## src/rtl/usb_token_rx.sv

```systemverilog
// Byte-serial USB token receiver: PID/complement check, CRC5 residual, address/endpoint qualify, SOF decode.
// Define USB_TOKEN_PING_EN to accept PING (0100) as a token; otherwise PING packets are discarded.
module usb_token_rx #(
    parameter int NUM_ENDP    = 4,
    parameter bit ADDR_FILTER = 1'b1
) (
    input  logic        clk,
    input  logic        reset_n,
    input  logic        rx_active,
    input  logic        rx_valid,
    input  logic [7:0]  rx_data,
    input  logic        rx_error,
    input  logic [6:0]  dev_addr,
    output logic        token_valid,
    output logic [3:0]  token_pid,
    output logic [3:0]  token_endp,
    output logic        sof_valid,
    output logic [10:0] frame_no,
    output logic        pid_err,
    output logic        crc_err,
    output logic        ep_err
);

    typedef enum logic [2:0] {IDLE, PID, B1, B2, TAIL, DISCARD} state_t;

    localparam logic [3:0] PID_OUT   = 4'b0001;
    localparam logic [3:0] PID_IN    = 4'b1001;
    localparam logic [3:0] PID_SETUP = 4'b1101;
    localparam logic [3:0] PID_SOF   = 4'b0101;
    localparam logic [3:0] PID_PING  = 4'b0100;
    localparam logic [4:0] CRC_RESIDUAL = 5'b01100;
    localparam logic [4:0] NUM_ENDP_W   = 5'(NUM_ENDP);
`ifdef USB_TOKEN_PING_EN
    localparam bit PING_OK = 1'b1;
`else
    localparam bit PING_OK = 1'b0;
`endif

    // x^5+x^2+1, bits consumed LSB first as they appeared on the wire
    function automatic logic [4:0] crc5_byte(input logic [4:0] crc_in, input logic [7:0] din);
        logic [4:0] c;
        logic       fb;
        c = crc_in;
        for (int i = 0; i < 8; i++) begin
            fb = c[4] ^ din[i];
            c  = {c[3:0], 1'b0} ^ (fb ? 5'b00101 : 5'b00000);
        end
        return c;
    endfunction

    state_t      state_q, state_d;
    logic        armed_q, armed_d;
    logic [3:0]  pid_q, pid_d;
    logic [7:0]  b1_q, b1_d;
    logic [2:0]  endp_hi_q, endp_hi_d;
    logic [4:0]  crc_q, crc_d;
    logic        token_valid_q, token_valid_d;
    logic [3:0]  token_pid_q, token_pid_d;
    logic [3:0]  token_endp_q, token_endp_d;
    logic        sof_valid_q, sof_valid_d;
    logic [10:0] frame_no_q, frame_no_d;
    logic        pid_err_q, pid_err_d;
    logic        crc_err_q, crc_err_d;
    logic        ep_err_q, ep_err_d;

    logic       pid_comp_ok, pid_is_token;
    logic [6:0] rx_addr;
    logic [3:0] rx_endp;

    assign pid_comp_ok  = (rx_data[7:4] == ~rx_data[3:0]);
    assign pid_is_token = (rx_data[3:0] == PID_OUT) || (rx_data[3:0] == PID_IN) ||
                          (rx_data[3:0] == PID_SETUP) || (rx_data[3:0] == PID_SOF) ||
                          (PING_OK && (rx_data[3:0] == PID_PING));
    assign rx_addr = b1_q[6:0];
    assign rx_endp = {endp_hi_q, b1_q[7]};

    always_comb begin
        state_d       = state_q;
        armed_d       = ~rx_active;
        pid_d         = pid_q;
        b1_d          = b1_q;
        endp_hi_d     = endp_hi_q;
        crc_d         = crc_q;
        token_pid_d   = token_pid_q;
        token_endp_d  = token_endp_q;
        frame_no_d    = frame_no_q;
        token_valid_d = 1'b0;
        sof_valid_d   = 1'b0;
        pid_err_d     = 1'b0;
        crc_err_d     = 1'b0;
        ep_err_d      = 1'b0;
        case (state_q)
            // armed_q keeps a packet that was already in flight at reset from being picked up mid-way
            IDLE: if (rx_active && armed_q) state_d = PID;
            PID: begin
                if (rx_error)       state_d = DISCARD;
                else if (!rx_active) state_d = IDLE;
                else if (rx_valid) begin
                    if (!pid_comp_ok) begin
                        pid_err_d = 1'b1;
                        state_d   = DISCARD;
                    end else if (pid_is_token) begin
                        pid_d   = rx_data[3:0];
                        crc_d   = 5'b11111;
                        state_d = B1;
                    end else begin
                        state_d = DISCARD;
                    end
                end
            end
            B1: begin
                if (rx_error)       state_d = DISCARD;
                else if (!rx_active) state_d = IDLE;
                else if (rx_valid) begin
                    b1_d    = rx_data;
                    crc_d   = crc5_byte(crc_q, rx_data);
                    state_d = B2;
                end
            end
            B2: begin
                if (rx_error)       state_d = DISCARD;
                else if (!rx_active) state_d = IDLE;
                else if (rx_valid) begin
                    endp_hi_d = rx_data[2:0];
                    crc_d     = crc5_byte(crc_q, rx_data);
                    state_d   = TAIL;
                end
            end
            TAIL: begin
                if (rx_error) state_d = DISCARD;
                else if (!rx_active) begin
                    state_d = IDLE;
                    if (crc_q != CRC_RESIDUAL) begin
                        crc_err_d = 1'b1;
                    end else if (pid_q == PID_SOF) begin
                        sof_valid_d = 1'b1;
                        frame_no_d  = {endp_hi_q, b1_q};
                    end else if (!ADDR_FILTER || (rx_addr == dev_addr)) begin
                        if ({1'b0, rx_endp} >= NUM_ENDP_W) begin
                            ep_err_d = 1'b1;
                        end else begin
                            token_valid_d = 1'b1;
                            token_pid_d   = pid_q;
                            token_endp_d  = rx_endp;
                        end
                    end
                end else if (rx_valid) state_d = DISCARD;
            end
            DISCARD: if (!rx_active) state_d = IDLE;
            default: state_d = IDLE;
        endcase
    end

    always_ff @(posedge clk) begin
        if (!reset_n) begin
            state_q       <= IDLE;
            armed_q       <= 1'b0;
            pid_q         <= 4'b0000;
            b1_q          <= 8'h00;
            endp_hi_q     <= 3'b000;
            crc_q         <= 5'b11111;
            token_valid_q <= 1'b0;
            token_pid_q   <= 4'b0000;
            token_endp_q  <= 4'b0000;
            sof_valid_q   <= 1'b0;
            frame_no_q    <= 11'd0;
            pid_err_q     <= 1'b0;
            crc_err_q     <= 1'b0;
            ep_err_q      <= 1'b0;
        end else begin
            state_q       <= state_d;
            armed_q       <= armed_d;
            pid_q         <= pid_d;
            b1_q          <= b1_d;
            endp_hi_q     <= endp_hi_d;
            crc_q         <= crc_d;
            token_valid_q <= token_valid_d;
            token_pid_q   <= token_pid_d;
            token_endp_q  <= token_endp_d;
            sof_valid_q   <= sof_valid_d;
            frame_no_q    <= frame_no_d;
            pid_err_q     <= pid_err_d;
            crc_err_q     <= crc_err_d;
            ep_err_q      <= ep_err_d;
        end
    end

    assign token_valid = token_valid_q;
    assign token_pid   = token_pid_q;
    assign token_endp  = token_endp_q;
    assign sof_valid   = sof_valid_q;
    assign frame_no    = frame_no_q;
    assign pid_err     = pid_err_q;
    assign crc_err     = crc_err_q;
    assign ep_err      = ep_err_q;

endmodule

```

## config.mk

```make
export PLATFORM = ihp-sg13g2
export DESIGN_NAME = usb_token_rx
export DESIGN_NICKNAME = d
export VERILOG_FILES = /design/src/rtl/usb_token_rx.sv
export SDC_FILE = /design/constraint.sdc
export NUM_CORES = 1
export LEC_CHECK = 0
export BUFFER_PORTS_ARGS = -buffer_cell sg13g2_buf_2
export CAP_MARGIN = 20
export CORE_ASPECT_RATIO = 1.2
export CORE_MARGIN = 20
export CORE_UTILIZATION = 25
export DETAILED_ROUTE_END_ITERATION = 6
export PLACE_DENSITY_LB_ADDON = 0.2
export RECOVER_POWER = 25
export SLEW_MARGIN = 10
export SYNTH_ARGS = -nofsm -noshare
export SYNTH_HDL_FRONTEND = slang
export SYNTH_SLANG_ARGS = --single-unit
```

## constraint.sdc

```tcl
create_clock -name clk -period 1.7 [get_ports clk]
set_input_delay 0 -clock clk [delete_from_list [all_inputs] [get_ports clk]]
set_output_delay 0 -clock clk [all_outputs]
set_load 0.05 [all_outputs]
```

* Yosys cells after proc, flatten, opt, wreduce, memory -nomap -nowiden
Cells that the tools add are included.
** Operators by class
- Equal/unequal tests :: 27
- Multiplexer cells :: 39
- Bitwise logic cells :: 27
- Reduce and logical (&&, ||, !) cells :: 18
- Magnitude comparators :: 1
** Operator list (count)
- 3-bit 2-to-1 mux :: 24
- 5-bit 2-to-1 mux :: 8
- 5-bit by 3-bit bitwise XOR with 5-bit output :: 8
- 3-bit case mux with 6 select lines :: 1
- 2-bit inequality test, second input constant :: 8
- 4-bit inequality test, second input constant :: 4
- 6-bit AND reduction :: 2
- 1-bit inverter :: 10
- 5-bit case mux with 2 select lines :: 1
- 5-bit OR reduction :: 2
- 9-bit AND reduction :: 1
- 4-bit by 3-bit equality test with 1-bit output, second input constant :: 2
- 4-bit equality test, second input constant :: 2
- 4-bit AND reduction :: 2
- 1-bit bitwise XOR :: 8
- 7-bit equality test :: 1
- 7-bit AND reduction :: 1
- 7-bit OR reduction :: 1
- 3-bit by 2-bit equality test with 1-bit output, second input constant :: 2
- 3-bit equality test, second input constant :: 2
- 1-bit 2-to-1 mux :: 5
- 5-bit by 4-bit inequality test with 1-bit output, second input constant :: 1
- 5-bit AND reduction :: 1
- 4-bit by 1-bit equality test with 1-bit output, second input constant :: 1
- 11 further kinds :: 14
** Storage, ports and cells
- Output and inout port bits :: 24
- Input bits :: 20
- Flip-flop bits (word level) :: 48

* Longest topological paths before layout
Gate-level depths: netlist of run 1.
- Word-level depth :: 28
- Gate-level depth with buffers :: 6
- Depth with buffers taken out :: 5

* Least setup slack after synthesis of run 1
Ideal clock, no wire load.
- Path type :: reg2reg
- From :: register crc_q[0]
- To :: register token_pid_q[3], in the netlist token_pid[3]
- Cell stages (with the launch flop) :: 7
- Slack :: 624 ps
- Path buffers :: 1
- Clock period less this slack :: 1076 ps
- Library setup time :: 126 ps
- Arrival :: 950 ps
- Cell sequence :: dfrbpq_1 nor2_1 nand4_1 or4_1 buf_2 o21ai_1 a21oi_1
** Between the ends
- Cells in the longest elaborated chain, start to end :: 3
** RTL lines
- from (decl) :: line 56 : logic [4:0] crc_q, crc_d;
- from (signal assigned) :: line 176 : crc_q <= crc_d;
- 5-bit by 4-bit inequality test with 1-bit output :: line 133 : if (crc_q != CRC_RESIDUAL) begin
- 1-bit inverter (no source line)
- 7-bit AND reduction (no source line)
- to (signal assigned) :: line 178 : token_pid_q <= token_pid_d;
- to (decl) :: line 58 : logic [3:0] token_pid_q, token_pid_d;
Every way passes these cells.
A chain may end at the register's enable or synchronous reset.

* Worst setup path in the final report of run 1
- From :: register crc_q[1]
- To :: register frame_no_q[6], in the netlist frame_no[6]
** Between the ends
- Cells in the longest elaborated chain, start to end :: 3
** RTL lines
- 5-bit by 4-bit inequality test with 1-bit output :: line 133
- 1-bit inverter (no source line)
- 5-bit AND reduction (no source line)
- to (signal assigned) :: line 181 : frame_no_q <= frame_no_d;
- to (decl) :: line 61 : logic [10:0] frame_no_q, frame_no_d;
Every way passes these cells.

==> flow_metrics.py, run 1 <==
metrics = {
    "outcome": {
        "status": "completed",
    },
    "setup_path": {
        "crit_type": "reg2reg",
        "critPathArrivalTime_ns": 1.40,
        "endpoint_kind": "register",
        "critPathSlowestCell": "nand4_1",
        "startpoint_type": "register",
        "path_delay_family": "simple AND/OR/NAND/NOR gates",
        "critical_path_buf_inv_count": 1,
        "crit_fanout": 8,
        "required_ns": 1.75,
        "path_cells": "nor2_1, nand4_1, nor3_2, buf_1, nand2b_1, a21oi_1",
        "slowest_delay_ns": 0.34,
    },
    "power": {
        "leakagePower_nw": 766,
        "irDropWorstVdd_uv": 6340,
        "power_switching_uw": 455,
        "p_per_area_mw_per_mm2": 460,
        "power_frac_comb_pct": 10.2,
        "p_clk_share_pct": 26.7,
        "sw_frac_of_total_pct": 18.3,
        "seqPwrFrac_pct": 63.1,
        "p_int_mw": 2.03,
    },
    "run": {
        "drv_cap": 0,
    },
    "timing": {
        "post-route-period-util_pct": 79.6,
        "fin_skew_ns": 0.00245,
        "drv_slew": 0,
        "rsz0062_at_grt": "no",
        "worstMarginPinSlew_ns": 0.375,
        "fin_ws_ns": 0.346,
        "finalHoldViolCount": 0,
        "drv_fanout": 0,
        "tns_ns": 0,
        "max_freq_ghz": 0.739,
        "setup_viol": 0,
        "holdWs_ns": 0.00799,
        "relSlewSlack_pct": 85.0,
        "timing.final.crit_period_ns": 1.35,
    },
    "finish": {
        "fill_cells": 1208,
        "fin_util_pct": 30.8,
        "final_nets": 386,
        "drive_gt1_share_pct": 11.3,
        "area_delta_synth_final_pct": 20.6,
        "stdcell_count": 364,
        "multi_input_area_mm2": 0.00195,
        "num_antenna_cells": 0,
        "seqCellArea_mm2": 0.00235,
    },
    "drt": {
        "route.metal4.wl_um": 51,
        "drt_wl_total_um": 8830,
        "viasPerCell": 5.39,
        "wire_per_inst_um": 24.2,
        "remaining_drc_errors": 0,
        "drt_pass1_iterations": 4,
        "ant_nets": 0,
        "dr_wl_metal3_um": 3770,
        "vias": 1961,
        "drt_iter0_drc": 89,
        "wl_metal2_um": 5010,
    },
    "logic_synthesis": {
        "synth.top_cells.by_count": "dfrbpq_1, a21oi_1, nand2_1",
        "syn-instance-count": 261,
        "synth_area_mm2": 0.00447,
        "synth_area_leaders": "dfrbpq_1, a21oi_1, xnor2_1",
        "seq_area_frac_synth_pct": 52.6,
        "yosys_warnings": 1,
        "yosysTopAreaCell": "dfrbpq_1",
        "synth_ff_type": "dfrbpq_1",
        "syn_avg_cell_area_um2": 17.1,
        "yosys_register_bits": 48,
        "ys_types": 33,
        "synth_top_area_share_pct": 52.6,
        "synth_most_common_cell": "dfrbpq_1",
    },
    "placed_design": {
        "place.gp.congestion": 0.482,
        "dp.cells": 354,
        "portBuffers": 43,
        "place_ws_ns": 0.308,
        "dpl.hpwl_um": 7140,
    },
    "global_route": {
        "grtUsageTotal_pct": 4.17,
        "grt_overflow": 0,
        "grt_pass1_vias": 2111,
        "grt_start_max_net_pins": 9,
        "antenna_found_initial": 0,
        "grt_first_pass_wirelength_um": 13700,
    },
    "floorplanning": {
        "core_region_area_mm2": 0.0175,
        "die_h_um": 187,
        "start_util_pct": 25.5,
        "design.portCount": 44,
        "die_area_mm2": 0.0302,
        "core.rowCount": 38,
        "num_tap_cells": 0,
        "fp.dieW_um": 162,
    },
    "clocking": {
        "clkLatencyLatePin_ns": 0.18,
        "cts_buffers": 9,
        "cts_resized": 0,
        "cts_tree": "built",
        "hold_buffers": 1,
        "cts_sinks": 48,
        "clk_path_buf_depth": 2,
        "htreeDepth": 3,
        "root_buffer": "buf_8",
        "postCtsSetupRepairBufs": 0,
        "clk_pin_slew_ns": 0.03,
    },
    "worst_hold_path": {
        "hold_path_class": "in2reg",
    },
}
==> path summary, 6_finish.rpt <==
path | start | to | slack (ns) | cells past startpoint
worst max-delay path | crc_q[1]$_SDFFE_PN1P_ | frame_no[6]$_SDFFE_PN0P_ | 0.35 | 6
worst min-delay path | reset_n | pid_q[0]$_SDFFE_PN0P_ | 0.008 | 3
worst max register to register | crc_q[1]$_SDFFE_PN1P_ | frame_no[6]$_SDFFE_PN0P_ | 0.35 | 6
worst min register to register | token_endp[3]$_SDFFE_PN0P_ | token_endp[3]$_SDFFE_PN0P_ | 0.27 | 1
==> state kept, by name, summed over array words and instances (netlist names), 3 cells and up <==
name,cells
token_endp,4
state_q,3
crc_q,5
frame_no,11
endp_hi_q,3
b1_q,8
pid_q,4
token_pid,4
==> per-layer routing <==
| layer | vias up | track usage [%] | share of wire [%] |
|---|---|---|---|
| Metal1 | 1087 | - | - |
| Metal2 | 861 | 10.9 | 57 |
| Metal3 | 13 | 6.32 | 43 |
| Metal4 | 0 | 0 | 0.58 |
| Metal5 | - | 0 | 0 |
==> metrics by stage <==
stage | cell area [µm²] | power (mW)
final | 5400 | 2.48
after detailed placement | 5200 | 1.83
after CTS | 5430 | 2.51
after global placement | 5200 | 1.83
after floorplan | 4820 | 1.76
after global routing | 5400 | 2.58
==> worst reg2reg max path, delay by kind of cell, from the launching register on <==
| kind | cells | stage delay (ns) |
|---|---|---|
| buffers and inverters | 1 | 0.20 |
| AOI/OAI and AO/OA | 1 | 0.06 |
| DFF | 1 | 0.19 |
| and+or+nand+nor | 4 | 0.77 |
==> power groups by stage <==
stage / logic, mW / clock network, mW / registers, mW
floorplan: 0.176 / 0 / 1.58
global placement: 0.249 / 0 / 1.58
detailed placement: 0.251 / 0 / 1.58
CTS: 0.254 / 0.691 / 1.57
global route: 0.289 / 0.723 / 1.57
finish: 0.253 / 0.663 / 1.57
==> area by class of cell <==
type / count / area share, %
Timing Repair Buffer: 58 / 8.81
Tie cell: 48 / 6.46
Inverter: 11 / 1.14
Sequential cell: 48 / 43.6
Multi-Input combinational cell: 190 / 36.1
Clock buffer: 9 / 3.93
==> cell usage in the layout, fill, tap and decap left out <==
| master | n |
|---|---|
| a21o_1 | 1 |
| a21oi_1 | 33 |
| a221oi_1 | 4 |
| a22oi_1 | 5 |
| and2_1 | 12 |
| and3_1 | 4 |
| and4_1 | 1 |
| buf_1 | 32 |
| buf_2 | 25 |
| buf_8 | 9 |
| dfrbpq_1 | 48 |
| dlygate4sd3_1 | 1 |
| inv_1 | 10 |
| inv_2 | 1 |
| mux2_1 | 3 |
| nand2_1 | 23 |
| nand2_2 | 1 |
| nand2b_1 | 21 |
| nand3_1 | 7 |
| nand3b_1 | 2 |
| nand4_1 | 8 |
| nor2_1 | 11 |
| nor2_2 | 1 |
| nor2b_1 | 3 |
| nor2b_2 | 1 |
| nor3_1 | 3 |
| nor3_2 | 3 |
| nor4_1 | 3 |
| o21ai_1 | 12 |
| or2_1 | 1 |
| or4_1 | 1 |
| tiehi | 48 |
| xnor2_1 | 17 |
| xor2_1 | 9 |
==> cells by family (layout without fill, tap and decap cells) <==
logic type | Yosys count | after routing | share of synthesized area, %
and+or+nand+nor | 106 | 106 | 21.9
AOI/OAI and AO/OA | 55 | 55 | 11.9
DFF | 48 | 48 | 52.6
xor gates and xnor gates | 26 | 26 | 8.44
buffers and inverters | 22 | 78 | 3.77
muxes | 3 | 3 | 1.22
other | 1 | 48 | 0.162
Note: power is estimated with default switching activity, not from simulation.
==> inputs of run 2 (changes only) <==
==> constraint.sdc (replaced) <==
create_clock -name clk -period 1.15 [get_ports clk]
set_input_delay 0 -clock clk [delete_from_list [all_inputs] [get_ports clk]]
set_output_delay 0 -clock clk [all_outputs]
set_load 0.05 [all_outputs]
==> flow_metrics.py, run 2 (synthesis gave the netlist of run 1 again) <==
metrics = {
    "outcome": {
        "status": "completed",
    },
    "finish": {
        "final_common_cell": "buf_1",
        "drive_gt1_share_pct": 15.9,
        "num_antenna_cells": 0,
        "stdcell_count": 396,
        "largest_register_ffs": 11,
        "area_delta_synth_final_pct": 27.7,
        "final_cell_mix": "buf_1, tiehi, dfrbpq_1",
        "final_nets": 418,
    },
    "floorplanning": {
        "die_h_um": 187,
        "design.portCount": 44,
        "core_region_area_mm2": 0.0175,
        "start_util_pct": 25.5,
        "fp.dieW_um": 162,
        "core.rowCount": 38,
        "num_tap_cells": 0,
        "die_area_mm2": 0.0302,
    },
    "global_route": {
        "grt_overflow": 0,
        "grt_pass1_vias": 2262,
        "grt_use_metal2_pct": 11.0,
        "busiest_layer": "Metal2",
        "metal3_usage_pct": 6.55,
        "grt_first_pass_wirelength_um": 14200,
        "antenna_found_initial": 0,
        "grt_start_max_net_pins": 9,
        "use_metal4_pct": 0,
        "grtUsageTotal_pct": 4.25,
    },
    "setup_path": {
        "required_ns": 1.20,
        "crit_type": "reg2reg",
        "path_delay_family": "simple AND/OR/NAND/NOR gates",
        "endpoint_kind": "register",
        "path_cells": "xor2_1, nor4_2, buf_2, nand3_1, buf_2, o21ai_1, a21oi_1",
        "critical_path_buf_inv_count": 2,
        "slowest_delay_ns": 0.18,
        "crit_fanout": 6,
        "startpoint_type": "register",
        "critPathArrivalTime_ns": 1.14,
        "critPathSlowestCell": "dfrbpq_2",
        "crit_path_frequent_cell": "buf_2",
    },
    "drt": {
        "remaining_drc_errors": 0,
        "viasPerCell": 5.28,
        "drt_pass1_iterations": 4,
        "drt_iter0_drc": 84,
        "wire_per_inst_um": 22.9,
        "vias": 2089,
        "ant_nets": 0,
        "drt_wl_total_um": 9070,
    },
    "worst_hold_path": {
        "hold_path_class": "in2reg",
    },
    "timing": {
        "finalHoldViolCount": 0,
        "fin_skew_ns": 0.00315,
        "timing.final.crit_period_ns": 1.09,
        "worstMarginPinSlew_ns": 0.299,
        "relSlewSlack_pct": 88.1,
        "holdWs_ns": 0.0274,
        "drv_fanout": 0,
        "drv_slew": 0,
        "fin_ws_ns": 0.0555,
        "rsz0062_at_grt": "yes",
        "setup_viol": 0,
        "max_freq_ghz": 0.914,
        "post-route-period-util_pct": 95.2,
    },
    "power": {
        "irDropWorstVdd_uv": 7050,
        "p_per_area_mw_per_mm2": 654,
        "leakagePower_nw": 749,
        "total_power_mw": 3.73,
    },
    "clocking": {
        "clkLatencyLatePin_ns": 0.17,
        "cts_tree": "built",
        "clk_path_buf_depth": 2,
        "clk_pin_slew_ns": 0.03,
        "cts_buffers": 9,
        "root_buffer": "buf_8",
        "htreeDepth": 3,
        "cts_sinks": 48,
    },
    "placed_design": {
        "place.gp.congestion": 0.485,
        "dpl.hpwl_um": 7280,
        "portBuffers": 43,
        "place_ws_ns": 0.00971,
        "dp.cells": 384,
    },
    "run": {
        "drv_cap": 0,
    },
}
-- run 2: cell types whose count changed in the layout (fill, tap and decap cells not counted), moves of 4 or more --
cell | previous run | this run
buf_1 | 32 | 52
dfrbpq_1 | 48 | 44
buf_2 | 25 | 35
dfrbpq_2 | 0 | 4
-- run 2: layout make-up --
class | count | area [µm²]
fill | 1202 | 11800
sequential | 48 | 2360
multi-input combinational | 190 | 1980
timing repair buffer | 90 | 757
tie | 48 | 348
clock buffer | 9 | 212
inverter | 11 | 61.7
-- run 2: where the power goes --
| part | internal (mW) | total, mW | switching, mW |
|---|---|---|---|
| logic | 0.178 | 0.442 | 0.264 |
| registers | 2.29 | 2.31 | 0.0259 |
| clock network | 0.575 | 0.978 | 0.403 |
| total | 3.04 | 3.73 | 0.692 |
-- run 2: final timing paths --
check | cells past startpoint | endpoint | slack [ns] | from
max | 7 | token_endp[1]$_SDFFE_PN0P_ | 0.06 | b1_q[1]$_SDFFE_PN0P_
min | 3 | b1_q[6]$_SDFFE_PN0P_ | 0.03 | rx_data[6]
max reg2reg | 7 | token_endp[1]$_SDFFE_PN0P_ | 0.06 | b1_q[1]$_SDFFE_PN0P_
min reg2reg | 1 | token_endp[3]$_SDFFE_PN0P_ | 0.29 | token_endp[3]$_SDFFE_PN0P_
-- run 2: repair_timing --
action	4_1_cts	5_1_grt
setup buffers	0	3
hold buffers	0	0
endpoints found under the setup margin	0	22
gates resized for setup	0	10
-- run 2: per-stage QoR --
| step | setup TNS [ns] | instance area, µm² | utilization (%) |
|---|---|---|---|
| 4_1_cts | 0 | 5680 | 32.4 |
| 5_1_grt | -0.0416 | 5710 | 32.6 |
| 3_5_place_dp | 0 | 5470 | 31.2 |
| 2_1_floorplan | 0 | 4820 | - |
| 6_report | 0 | 5710 | 32.6 |
| 3_3_place_gp | 0 | 5470 | 31.2 |
-- run 2: worst register-to-register path: cells and delay by family, from the launching register on --
family | cells | stage delay (ns)
XOR/XNOR | 1 | 0.10
buffers and inverters | 2 | 0.25
flip-flops | 1 | 0.18
AND/OR/NAND/NOR | 2 | 0.26
AO/OA/AOI/OAI | 2 | 0.17
-- run 2: routing by layer --
metal / part of all wire [%] / wire [µm]
Metal5: 0 / 0
Metal4: 2.0 / 177
Metal3: 44 / 3950
Metal2: 54 / 4940
==> inputs of run 3 (changes only) <==
--- a/config.mk
+++ b/config.mk
@@ -7,9 +7,10 @@
 export LEC_CHECK = 0
 export BUFFER_PORTS_ARGS = -buffer_cell sg13g2_buf_2
 export CAP_MARGIN = 20
-export CORE_ASPECT_RATIO = 1.2
+export CORE_ASPECT_RATIO = 0.9
 export CORE_MARGIN = 20
 export CORE_UTILIZATION = 25
+export CTS_BUF_LIST = sg13g2_buf_8 sg13g2_buf_16
 export DETAILED_ROUTE_END_ITERATION = 6
 export PLACE_DENSITY_LB_ADDON = 0.2
 export RECOVER_POWER = 25
==> flow_metrics.py, run 3 (synthesis gave the netlist of run 1 again) <==
metrics = {
    "setup_path": {
        "crit_type": "reg2reg",
        "endpoint_kind": "register",
        "critical_path_buf_inv_count": 2,
        "critPathSlowestCell": "dfrbpq_1",
        "critPathArrivalTime_ns": 1.19,
        "path_delay_family": "simple AND/OR/NAND/NOR gates",
        "crit_fanout": 2,
        "path_cells": "xor2_1, nor4_2, buf_2, nand3_1, buf_1, nor4_2, nor2b_1",
        "crit_path_frequent_cell": "nor4_2",
        "startpoint_type": "register",
        "slowest_delay_ns": 0.18,
        "required_ns": 1.20,
    },
    "finish": {
        "final_common_cell": "buf_1",
        "area_delta_synth_final_pct": 32.2,
        "final_cell_mix": "buf_1, tiehi, dfrbpq_1",
        "num_antenna_cells": 0,
        "final_nets": 425,
        "drive_gt1_share_pct": 20.3,
        "fin_util_pct": 34.8,
        "multi_input_area_mm2": 0.00202,
        "design_area_mm2": 0.00592,
        "seqCellArea_mm2": 0.00236,
        "largest_register_ffs": 11,
        "fill_cells": 1141,
    },
    "power": {
        "p_clk_share_pct": 26.7,
        "p_int_mw": 3.04,
        "leakagePower_nw": 713,
        "power_switching_uw": 702,
        "irDropWorstVdd_uv": 6520,
        "seqPwrFrac_pct": 62.0,
        "total_power_mw": 3.74,
        "sw_frac_of_total_pct": 18.8,
        "power_frac_comb_pct": 11.4,
        "p_per_area_mw_per_mm2": 632,
    },
    "global_route": {
        "grt_first_pass_wirelength_um": 14300,
        "grt_pass1_vias": 2248,
        "antenna_found_initial": 0,
        "grt_start_max_net_pins": 9,
        "grt_overflow": 0,
        "grtUsageTotal_pct": 4.23,
    },
    "floorplanning": {
        "die_area_mm2": 0.0302,
        "core_region_area_mm2": 0.0170,
        "fp.dieW_um": 181,
        "start_util_pct": 26.3,
        "die_h_um": 167,
        "num_tap_cells": 0,
        "core.rowCount": 32,
        "design.portCount": 44,
    },
    "drt": {
        "ant_nets": 0,
        "vias": 2136,
        "viasPerCell": 5.30,
        "drt_wl_total_um": 9510,
        "drt_iter0_drc": 59,
        "dr_wl_metal3_um": 4300,
        "route.metal4.wl_um": 130,
        "remaining_drc_errors": 0,
        "wl_metal2_um": 5030,
        "drt_pass1_iterations": 4,
        "wire_per_inst_um": 23.6,
    },
    "timing": {
        "drv_slew": 0,
        "setup_viol": 0,
        "timing.final.crit_period_ns": 1.14,
        "holdWs_ns": 0.0248,
        "drv_fanout": 0,
        "relSlewSlack_pct": 88.7,
        "post-route-period-util_pct": 99.2,
        "fin_skew_ns": 0.00429,
        "worstMarginPinSlew_ns": 0.285,
        "finalHoldViolCount": 0,
        "max_freq_ghz": 0.877,
        "rsz0062_at_grt": "yes",
    },
    "clocking": {
        "cts_buffers": 9,
        "clk_pin_slew_ns": 0.03,
        "clk_path_buf_depth": 2,
        "cts_tree": "built",
        "cts_sinks": 48,
        "root_buffer": "buf_8",
        "htreeDepth": 3,
        "clkLatencyLatePin_ns": 0.18,
    },
    "outcome": {
        "status": "completed",
    },
    "worst_hold_path": {
        "hold_path_class": "in2reg",
    },
    "placed_design": {
        "postPlaceCellArea_mm2": 0.00547,
        "portBuffers": 43,
        "place.gp.congestion": 0.520,
        "dpl.hpwl_um": 7430,
    },
    "run": {
        "drv_cap": 0,
    },
}
==> run 3: changes by cell type in the layout (fill, tap and decap cells not counted), moves of 2 or more <==
cell,previous run,this run
buf_8,11,14
a21oi_2,0,5
inv_2,1,3
a21oi_1,33,28
nand2_1,23,17
inv_1,10,8
nand2_2,1,7
==> run 3: layer usage <==
metal   GRT usage [%]  share of wire (%)  up-vias
Metal1              -                  -     1173
Metal2           10.0                 53      930
Metal3           7.21                 45       28
Metal4              0                1.4        5
Metal5              0               0.40        -
==> run 3: area by class of cell <==
class	instances	share of cell area [%]
flip-flops and latches	48	39.9
multi-input cells	190	34.2
repair buffers	97	15.3
tie cells	48	5.89
clock buffers	9	3.59
inverters	11	1.10
==> run 3: power groups by stage <==
stage	combinational [mW]	clock [mW]	sequential, mW
floorplan	0.260	0	2.33
global placement	0.413	0	2.33
detailed placement	0.413	0	2.33
CTS	0.418	1.03	2.31
global route	0.477	1.09	2.32
finish	0.424	0.997	2.32
==> run 3: worst register-to-register path, stage delays in order, from the launching register on <==
cell      delay, ns
dfrbpq_1       0.18
xor2_1         0.12
nor4_2         0.15
buf_2          0.12
nand3_1        0.10
buf_1          0.10
nor4_2         0.12
nor2b_1        0.12
==> run 3: repair_timing <==
action	CTS	global route
hold endpoints to repair	1	0
setup endpoints to repair	10	28
gates resized for setup	4	26
setup buffers	0	9
pin swaps	0	26
gates cloned	0	0
hold buffers	1	0
==> run 3: metrics by stage <==
step / std cells / setup TNS (ns) / setup slack, ns
after global placement: 384 / 0 / 0.0187
after global routing: 403 / -0.514 / -0.0732
after CTS: 394 / 0 / 0.00448
after detailed placement: 384 / -0.166 / -0.0303
after floorplan: 308 / 0 / 0.0743
final: 403 / 0 / 0.00940
==> run 3: worst paths after layout <==
check	from	to	slack (ns)	cells after the start
max	b1_q[2]$_SDFFE_PN0P_	ep_err$_SDFF_PP0_	0.009	7
min	rx_data[4]	b1_q[4]$_SDFFE_PN0P_	0.02	3
max reg2reg	b1_q[2]$_SDFFE_PN0P_	ep_err$_SDFF_PP0_	0.009	7
min reg2reg	token_endp[2]$_SDFFE_PN0P_	token_endp[2]$_SDFFE_PN0P_	0.29	1
